--- config.mk ---
export PLATFORM = ihp-sg13g2
export DESIGN_NAME = acs_metric_store
export DESIGN_NICKNAME = d
export VERILOG_FILES = /design/src/rtl/acs_metric_store.sv
export SDC_FILE = /design/constraint.sdc
export NUM_CORES = 1
export LEC_CHECK = 0
export BUFFER_PORTS_ARGS = -buffer_cell sg13g2_buf_2
export CAP_MARGIN = 20
export CELL_PAD_IN_SITES_DETAIL_PLACEMENT = 1
export CELL_PAD_IN_SITES_GLOBAL_PLACEMENT = 1
export CORE_MARGIN = 20
export CORE_UTILIZATION = 55
export DETAILED_ROUTE_END_ITERATION = 6
export HOLD_SLACK_MARGIN = 0.08
export PLACE_DENSITY_LB_ADDON = 0.15
export RECOVER_POWER = 50
export REMOVE_ABC_BUFFERS = 1
export SLEW_MARGIN = 20
export SYNTH_ARGS = -nofsm -noshare
export SYNTH_HDL_FRONTEND = slang
export SYNTH_SLANG_ARGS = --single-unit
--- constraint.sdc ---
create_clock -name clk -period 3 [get_ports clk]
set_input_delay 0 -clock clk [delete_from_list [all_inputs] [get_ports clk]]
set_output_delay 0 -clock clk [all_outputs]
set_load 0.005 [all_outputs]
--- src/rtl/acs_metric_store.sv ---
// Ping-pong accumulated-metric buffer with running-minimum tracking and min-subtracted replay.
// Optional macro ACS_METRIC_NORM_EN compiles in the min-subtraction; otherwise raw metrics are replayed.
module acs_metric_store #(
  parameter int DEPTH = 16,
  parameter int MW    = 18
) (
  input  logic                     clk,
  input  logic                     reset_n,
  input  logic                     clkEn,
  input  logic                     startFrame,
  input  logic                     metricInEn,
  input  logic [MW-1:0]            accMetricIn,
  input  logic                     metricRequest,
  output logic [MW-1:0]            accMetricOut,
  output logic                     metricOutEn,
  output logic                     blockDone,
  output logic [MW-1:0]            minMetric,
  output logic [$clog2(DEPTH)-1:0] minIndex,
  output logic                     overrun
);

  localparam int AW = $clog2(DEPTH);

  logic [MW-1:0] mem [0:2*DEPTH-1];

  logic          wr_bank;
  logic          zero_bank;
  logic [AW-1:0] wr_addr;
  logic [AW-1:0] rd_ptr;
  logic [MW-1:0] run_min;
  logic [AW-1:0] run_idx;

  logic          frame_start;
  logic          wr_en;
  logic          swap;
  logic          take_new;
  logic [MW-1:0] next_min;
  logic [AW-1:0] next_idx;
  logic [MW-1:0] rd_word;
  logic [MW-1:0] rd_val;

  // A frame restart wins over a coincident write, which is dropped.
  assign frame_start = clkEn & startFrame;
  assign wr_en       = metricInEn & ~frame_start;
  assign swap        = wr_en && (wr_addr == AW'(DEPTH - 1));

  always_comb begin
    take_new = (wr_addr == '0) || (accMetricIn < run_min);
    next_min = run_min;
    next_idx = run_idx;
    if (take_new) begin
      next_min = accMetricIn;
      next_idx = wr_addr;
    end
  end

  always_comb begin
    rd_word = mem[{~wr_bank, rd_ptr}];
`ifdef ACS_METRIC_NORM_EN
    rd_val  = rd_word - minMetric;
`else
    rd_val  = rd_word;
`endif
  end

  // Metric storage: never reset, zero_bank masks stale contents after a restart.
  always_ff @(posedge clk) begin
    if (wr_en)
      mem[{wr_bank, wr_addr}] <= accMetricIn;
  end

  // Read stage: one-cycle latency from request to output.
  always_ff @(posedge clk or negedge reset_n) begin
    if (!reset_n) begin
      accMetricOut <= '0;
      metricOutEn  <= 1'b0;
    end else begin
      metricOutEn <= metricRequest;
      if (metricRequest)
        accMetricOut <= zero_bank ? '0 : rd_val;
    end
  end

  // Control: frame restart > bank swap > normal pointer increments.
  always_ff @(posedge clk or negedge reset_n) begin
    if (!reset_n) begin
      wr_bank   <= 1'b0;
      zero_bank <= 1'b1;
      wr_addr   <= '0;
      rd_ptr    <= '0;
      run_min   <= '0;
      run_idx   <= '0;
      minMetric <= '0;
      minIndex  <= '0;
      overrun   <= 1'b0;
      blockDone <= 1'b0;
    end else begin
      blockDone <= 1'b0;
      if (frame_start) begin
        wr_addr   <= '0;
        rd_ptr    <= '0;
        run_min   <= '0;
        run_idx   <= '0;
        minMetric <= '0;
        minIndex  <= '0;
        overrun   <= 1'b0;
        zero_bank <= 1'b1;
      end else begin
        if (metricRequest)
          rd_ptr <= rd_ptr + 1'b1;
        if (wr_en) begin
          wr_addr <= wr_addr + 1'b1;
          run_min <= next_min;
          run_idx <= next_idx;
        end
        if (swap) begin
          wr_bank   <= ~wr_bank;
          zero_bank <= 1'b0;
          minMetric <= next_min;
          minIndex  <= next_idx;
          rd_ptr    <= '0;
          blockDone <= 1'b1;
          if (rd_ptr != '0)
            overrun <= 1'b1;
        end
      end
    end
  end

endmodule
* Word level (Yosys, flattened, before mapping) *
Memories as Yosys holds them, arrays and structs flattened.
Index checks and enable logic that the tools add are counted.

storage, ports and cells
  register bits after elaboration = 75
  RAM bits = 576
  input bits = 24
  output and inout bits = 43
  word-level logic and storage cells = 56
  memories kept = 1

cells by class
  add/sub/neg operators = 2
  magnitude comparators = 1
  equality and inequality tests = 1
  muxes and demuxes = 25
  bitwise gates (word level) = 4
  reductions and logical operators = 10

memories
  memory  depth  bits a word  rd ports  clocked after Yosys merged registers in  write ports  line  source
  mem     32     18           1         0                                        1            24    logic [MW-1:0] mem [0:2*DEPTH-1];

operators by type and width
  kind                                                           count
  18-bit 2-to-1 mux                                              6
  4-bit 2-to-1 mux                                               10
  18-bit less-than comparator                                    1
  1-bit 2-to-1 mux                                               9
  4-bit by 1-bit adder with 4-bit output, second input constant  2
  2-bit nonzero test                                             3
  4-bit == test, second input constant                           1
  4-bit zero test                                                1
  2-bit AND reduction                                            2
  4-bit nonzero test                                             1
  3-bit nonzero test                                             1
  1-bit AND                                                      2
  1-bit inverter                                                 2
  1-bit logical AND                                              1
  1-bit logical OR                                               1

* Logic depth before layout (Yosys ltp) *
Gate-level depths: netlist (run 1).

  depth after elaboration = 6
  gate-level depth with buffers = 11
  depth with buffers taken out = 7

* Worst setup path before layout (run 1) *
Ideal clock, no wire load.

  path type = register to register
  from = reg run_min[2]
  to = reg run_min[11]
  setup time = 0.118 ns
  arrival = 1.300 ns
  data required time = 2.882 ns
  slack = 1.581 ns
  cell stages (with the launch flop) = 12
  path buffers = 4
  clock period less this slack = 1.419 ns
  cell sequence = dfrbpq_1 -> buf_1 -> or2_1 -> a221oi_1 -> a221oi_1 -> or4_1 -> nand3_1 -> buf_8 -> a21oi_2 -> buf_8 -> buf_16 -> mux2_1

between the ends
  word-level cells in the longest chain between the ends = 5

RTL lines
  item                         line  source
  from (decl)                  30    logic [MW-1:0] run_min;
  from (signal assigned)       113   run_min <= next_min;
  18-bit less-than comparator  48    take_new = (wr_addr == '0) || (accMetricIn < run_min);
  1-bit logical OR             48
  18-bit 2-to-1 mux            51    if (take_new) begin
  18-bit 2-to-1 mux            111   if (wr_en) begin
  18-bit 2-to-1 mux            99    if (frame_start) begin

No other way between the ends. The select of a mux whose other input is x is not followed.
A chain may end at the register's enable or synchronous reset.

* Final worst setup path (run 1) *
  from = reg wr_addr[0]
  to = mem mem[31][16]

RTL lines
  item                    line  source
  from (decl)             28    logic [AW-1:0] wr_addr;
  from (signal assigned)  112   wr_addr <= wr_addr + 1'b1;
  to (decl)               24

Straight into the memory's write port.

==> qor.csv, run 1 <==
stage,metric,value,unit
floorplanning,die height,357,um
worst_setup_path,critical-path maximum fanout,8,
sta,final setup vio count,0,
hold_path,Hold Path Class,in2reg,
routing,drt drc,0,
synthesis,#FFs+latches synth,651,
worst_setup_path,worst reg2reg path startpoint,wr_addr[0],
routing,first-pass iteration count of the detailed router,5,
worst_setup_path,R2R Setup Slk,0.87,ns
worst_setup_path,critical path launch point type,flop,
routing,via/cell ratio,6.35,
synthesis,Synth Warn #,1,
grt,gr usage total,11.7,%
floorplanning,initial core utilization,55.6,%
routing,drt wl/cell,38.8,um
cts,CTS tree,done,
final_layout,"Design Area, Final",65300,sq um
final_layout,Synth-to-Final Area Change,18.2,%
routing,Post-Route WL,115000,um
cts,H-tree depth,4,
sta,Tmin final,2.13,ns
sta,Peak Freq,469,MHz
grt,grt total ovfl,0,
synthesis,post-synthesis cell count,2128,
sta,Worst Skew,0.0174,ns
worst_setup_path,Required @ worst endpoint,3.23,ns
place,I/O Buffers,66,
place,"Cell Area, Placed",59900,sq um
cts,CTS Root Cell,buf_16,
worst_setup_path,FF-to-FF End,mem[31][16],
sta,RSZ-0062 raised after global routing,no,
sta,Fin. Hold Viols,0,
floorplanning,Die Area,127000,sq um
hold_path,hold_sp,startFrame,
grt,first-pass GRT wire length,170000,um
sta,Tcrit/Tclk final,71.1,%
floorplanning,# IOs,67,
sta,max-slew violation count,0,
worst_setup_path,crit path DAT,2.36,ns
grt,largest net degree at the start of global routing,17,
final_layout,final core utilization,65.7,%
sta,Slew headroom,73.5,%
cts,CTS resizes,0,
routing,vias,18800,
floorplanning,site row count,83,
cts,Max Root-Sink Buffers,3,
synthesis,sequential element share of the synthesized area,57.7,%
sta,max-fanout violation count,1,
pwr,P_leak,2320,nW
final_layout,layout cell share with drive strength beyond 1,5.44,%
synthesis,Synth cell types,33,
sta,setup_tns,0,ns
cts,clk slew on worst S/H paths,0.03,ns
pwr,VDD IR max,0.00657,V
worst_setup_path,endpoint class of the critical path,flop,
floorplanning,tap cells,0,
run,Max-Cap Viols,0,
cts,number of CTS-inserted buffers,99,
routing,antenna-violating nets left,0,
routing,starting DRC count in detailed routing,783,
final_layout,"Net count, final",2970,
synthesis,mean post-synth cell area,26.0,sq um
place,routability cong.,0.473,
final_layout,Fillers,5267,
sta,Worst-Margin Slew,0.664,ns
grt,initial antenna violation count,0,
hold_path,hold depth,4,
worst_setup_path,critical path class,reg2reg,
status,failing checks,max-fanout violations,
cts,clk sinks,651,
place,Final HPWL DP,86400,um
floorplanning,core area,99400,sq um
status,status,"finished, violations left",
final_layout,"commonest non-fill, non-tap cells in the layout","651 x dfrbpq_1, 576 x tiehi, 523 x mux2_1, 316 x buf_1, 180 x mux4_1",
final_layout,"leading cell type in the layout, fill and taps excluded",dfrbpq_1,
worst_setup_path,Worst Reg2Reg Path Length in Cells,5,
floorplanning,Die Wd,357,um
cts,clock latency on the worst-skew pair,0.35,ns
synthesis,Mapped Area,55300,sq um
pwr,pwr dens,408,nW/um^2
hold_path,Hold EP,run_min[9],
grt,vias in the first global route,20700,
final_layout,Ant. Diodes,0,
==> worst max-delay path, stage by stage, from the launching register on <==
cell,delay [ns]
dfrbpq_1,0.21
and2_1,0.21
nand3_1,0.32
nor2_1,0.61
buf_1,0.42
mux2_1,0.23
==> cell type report <==
type	count	area (sq um)	area share, %
Clock buffer	114	5170	7.91
Inverter	20	122	0.186
Multi-Input combinational cell	1217	20900	32.0
Sequential cell	651	31900	48.8
Tie cell	576	4180	6.40
Timing Repair Buffer	381	3050	4.67
==> metal layers <==
metal   GRT usage (%)  vias to the layer above  routed length [um]
Metal5              0                        -                   0
Metal4          0.256                        0                1410
Metal3           18.4                      172               49800
Metal2           29.1                     9149               63600
Metal1              -                     9481                   -
==> stage by stage <==
stage / std cells / worst slack (ns) / power, mW / hold slack [ns]
6_report: 2959 / 0.867 / 26.6 / 0.143
5_1_grt: 2959 / 0.720 / 27.3 / 0.114
4_1_cts: 2959 / 0.881 / 26.6 / 0.0851
3_5_place_dp: 2823 / 0.811 / 18.4 / 0.222
3_3_place_gp: 2823 / 0.910 / 18.3 / 0.224
2_1_floorplan: 2464 / -1.48 / 18.4 / 0.0322
==> report_power, final <==
group          switching, mW  internal [mW]  total, mW
registers              0.570           13.6       14.2
clock network           2.70           5.51       8.20
logic                   1.72           2.52       4.24
==> cells in the mapped netlist (all sizes together) <==
master,n,area (sq um)
inv,20,122
nor3,27,245
nand3b,1,12.7
or2,7,63.5
xor2,8,116
or4,2,29.0
buf,239,2350
a21oi,48,441
a22oi,4,43.4
mux2,523,9490
o21ai,116,1050
mux4,180,6860
nor2b,27,245
a221oi,9,131
nand2b,41,372
nand2,99,719
tiehi,1,7.26
dfrbpq,651,31900
xnor2,4,58.1
nor2,56,410
and2,30,272
and3,2,25.4
nand4,3,32.7
nor4,20,218
nand3,10,90.7
==> worst max-delay path by stage <==
stage | endpoint | cells past startpoint | startpoint | slack [ns]
6_report | mem[31][16] | 5 | wr_addr[0] | 0.87
5_1_grt | mem[31][16] | 5 | wr_addr[0] | 0.72
4_1_cts | mem[31][16] | 5 | wr_addr[0] | 0.88
3_5_place_dp | mem[31][16] | 5 | wr_addr[0] | 0.81
3_3_place_gp | mem[31][16] | 5 | wr_addr[0] | 0.91
2_1_floorplan | accMetricOut[16] | 5 | rd_ptr[0] | -1.48
==> registers in the layout (all words and copies together), names as in the netlist <==
register,flops
run_idx,4
minIndex,4
wr_addr,4
wr_bank,1
accMetricOut,18
minMetric,18
mem,576
run_min,18
rd_ptr,4
metricOutEn,1
zero_bank,1
blockDone,1
overrun,1
==> logic make-up (layout without fill, tap and decap cells) <==
group / Yosys count / in the layout / synth area share [%]
mux: 703 / 703 / 29.6
flops: 651 / 651 / 57.7
simple gates: 325 / 325 / 4.95
buf+inv: 259 / 515 / 4.46
compound gates: 177 / 177 / 3.02
xor+xnor: 12 / 12 / 0.315
other cells: 1 / 576 / 0.0131
==> timing repair <==
item,4_1_cts,5_1_grt
setup buffers,0,0
hold endpoints to repair,110,0
hold buffers,22,0
Power figures use the tool's default switching activity.
==> inputs of run 2 (changes only) <==
CORE_UTILIZATION = 54   (was 55)
clock period = 2.1 ns   (was 3 ns; I/O delays follow)
==> run 2 against run 1 <==
The flow still finishes with violations (max-fanout violations). First-iteration DRC count up 17%. Design area up 0.98%. Cell count up 1.7%. Sequential power up 43%. Clock power grew 43%. Combinational power is 48% higher. Clock-buffer cell count unchanged. Total power grew 44%. Non-clock buffer count grew 50. Register-to-register slack worse by 0.69 ns. Core utilization is essentially flat. Sequential share of layout area down 0.48 points.
==> qor.csv, run 2 (synthesized netlist as in run 1, its figures left out) <==
stage,metric,value,unit,change
status,status,"finished, violations left",,unchanged
status,failing checks,max-fanout violations,,unchanged
final_layout,Ant. Diodes,0,,unchanged
sta,Tmin final,1.93,ns,was 2.13 ns
worst_setup_path,crit path to,mem[5][14],,was mem[31][16]
final_layout,final std cells w/o fill,3009,,"was 2,959"
final_layout,Fillers,5302,,"was 5,267"
worst_setup_path,FF-to-FF End,mem[5][14],,was mem[31][16]
sta,max-slew violation count,0,,unchanged
final_layout,layout cell share with drive strength beyond 1,6.78,%,was 5.44%
routing,starting DRC count in detailed routing,914,,was 783
cts,H-tree depth,4,,unchanged
sta,Slew headroom,79.7,%,was 73.5%
worst_setup_path,cell family with most CP delay,simple AND/OR/NAND/NOR gates,,unchanged
cts,clk slew on worst S/H paths,0.03,ns,about the same
place,I/O Buffers,66,,unchanged
floorplanning,site row count,83,,unchanged
grt,largest net degree at the start of global routing,17,,unchanged
worst_setup_path,Critical path origin,wr_addr[0],,unchanged
grt,grt total ovfl,0,,unchanged
final_layout,"commonest non-fill, non-tap cells in the layout","651 x dfrbpq_1, 576 x tiehi, 523 x mux2_1, 324 x buf_1, 180 x mux4_1",,"was 651 x dfrbpq_1, 576 x tiehi, 523 x mux2_1, 316 x buf_1, 180 x mux4_1"
grt,gr usage total,12.1,%,was 11.7%
floorplanning,tap cells,0,,unchanged
hold_path,Hold Path Class,in2reg,,unchanged
floorplanning,die height,360,um,was 357 um
pwr,pwr dens,580,nW/um^2,was 408 nW/um^2
final_layout,max reg flops,576,,unchanged
cts,number of CTS-inserted buffers,99,,unchanged
worst_setup_path,critical-path maximum fanout,8,,unchanged
sta,final setup vio count,0,,unchanged
sta,RSZ-0062 raised after global routing,no,,unchanged
floorplanning,Die Area,130000,sq um,"was 127,000 sq um"
place,placed insts,2874,,"was 2,823"
floorplanning,# IOs,67,,unchanged
run,Max-Cap Viols,0,,unchanged
routing,drt drc,0,,unchanged
worst_setup_path,worst reg2reg path startpoint,wr_addr[0],,unchanged
worst_setup_path,most numerous cell on the critical path,buf_1,,
grt,initial antenna violation count,2,,was 0
worst_setup_path,Required @ worst endpoint,2.32,ns,was 3.23 ns
routing,via/cell ratio,6.40,,was 6.35
sta,final worst slack,0.173,ns,was 0.867 ns
worst_setup_path,crit path DAT,2.15,ns,was 2.36 ns
worst_setup_path,R2R Setup Slk,0.17,ns,was 0.87 ns
cts,clock latency on the worst-skew pair,0.34,ns,was 0.35 ns
worst_setup_path,endpoint class of the critical path,flop,,unchanged
routing,Post-Route WL,120000,um,"was 115,000 um"
place,Final HPWL DP,88800,um,"was 86,400 um"
sta,worst hold margin,0.129,ns,was 0.143 ns
worst_setup_path,crit path max-delay cell type,buf_1,,was nor2_1
grt,first-pass GRT wire length,176000,um,"was 170,000 um"
sta,max-fanout violation count,1,,unchanged
final_layout,"Net count, final",3020,,"was 2,970"
hold_path,hold_sp,accMetricIn[6],,was startFrame
routing,first-pass iteration count of the detailed router,5,,unchanged
worst_setup_path,max incr delay on CP,0.34,ns,was 0.61 ns
worst_setup_path,critical path launch point type,flop,,unchanged
cts,CTS tree,done,,unchanged
worst_setup_path,critical path class,reg2reg,,unchanged
place,pre-CTS setup slack,0.321,ns,was 0.811 ns
sta,Worst-Margin Slew,0.510,ns,was 0.664 ns
floorplanning,initial core utilization,55.1,%,was 55.6%
cts,Post-CTS Setup Inserts,0,,unchanged
pwr,Total Power,38.2,mW,was 26.6 mW
worst_setup_path,Worst Reg2Reg Path Length in Cells,6,,was 5
cts,CTS Root Cell,buf_16,,unchanged
sta,Tcrit/Tclk final,91.8,%,was 71.1%
final_layout,Synth-to-Final Area Change,19.3,%,was 18.2%
grt,vias in the first global route,21100,,was 20.7k
floorplanning,core area,100000,sq um,"was 99,400 sq um"
final_layout,"leading cell type in the layout, fill and taps excluded",dfrbpq_1,,unchanged
worst_setup_path,Levels on crit path,6,,was 5
sta,Fin. Hold Viols,0,,unchanged
cts,Max Root-Sink Buffers,3,,unchanged
worst_setup_path,CP bufs+invs,2,,was 1
floorplanning,Die Wd,360,um,was 357 um
final_layout,Biggest register,mem,,unchanged
routing,antenna-violating nets left,0,,unchanged
routing,drt wl/cell,39.9,um,was 38.8 um
cts,clk sinks,651,,unchanged
pwr,VDD IR max,0.00738,V,was 0.00657 V
sta,Peak Freq,519,MHz,was 469 MHz
routing,vias,19300,,was 18.8k
pwr,P_leak,2340,nW,was 2320 nW
worst_setup_path,crit-path cells,"and2_1, nand2_1, nor2_1, buf_1, buf_1, mux2_1",,"was and2_1, nand3_1, nor2_1, buf_1, mux2_1"
place,routability cong.,0.471,,was 0.473
sta,setup_tns,0,ns,unchanged
sta,Worst Skew,0.00980,ns,was 0.0174 ns
## run 2: changes by cell type in the layout (fill, tap and decap cells not counted)
cell,delta
buf_1,+8
dlygate4sd3_1,-1
buf_2,+21
buf_4,+12
buf_8,+10
## run 2: worst min-delay path by stage
stage                       end  slack [ns]  cells past startpoint
global route         mem[12][6]        0.09                      3
floorplan           metricOutEn        0.03                      0
detailed placement  metricOutEn        0.14                      1
finish               mem[29][6]        0.13                      3
CTS                  mem[29][6]        0.08                      3
global placement    metricOutEn        0.14                      1
## run 2: worst reg2reg max path: stages (launching register included)
cell      delay, ns
dfrbpq_1       0.22
and2_1         0.24
nand2_1        0.29
nor2_1         0.25
buf_1          0.34
buf_1          0.26
mux2_1         0.21
## run 2: repair_timing
action	in CTS	in global routing
hold buffers	21	0
hold endpoints to repair	61	0
resized for setup	0	0
## run 2: area by class of cell
type                       instances  area (sq um)  area share [%]
clock buffer                     114          5170            7.84
inverter                          20           122           0.184
timing repair buffer             431          3700            5.60
sequential                       651         31900            48.3
multi-input combinational       1217         20900            31.7
tie                              576          4180            6.34
## run 2: stage by stage
step	instance area [sq um]	util (%)
floorplan	57100	-
global placement	60600	60.4
detailed placement	60600	60.4
CTS	66100	65.9
global route	66000	65.8
finish	66000	65.8
## run 2: report_power, final
| part | internal, mW | switching, mW | total [mW] |
|---|---|---|---|
| Sequential | 19.5 | 0.805 | 20.3 |
| Clock | 7.87 | 3.85 | 11.7 |
| Combinational | 3.70 | 2.56 | 6.26 |
| Total | 31.0 | 7.22 | 38.2 |
## run 2: per-layer routing
layer,up-vias,wire [um],track usage (%)
Metal5,-,61,0
Metal4,6,2360,0.101
Metal3,322,52600,19.1
Metal2,9352,65100,30.0
Metal1,9592,-,-
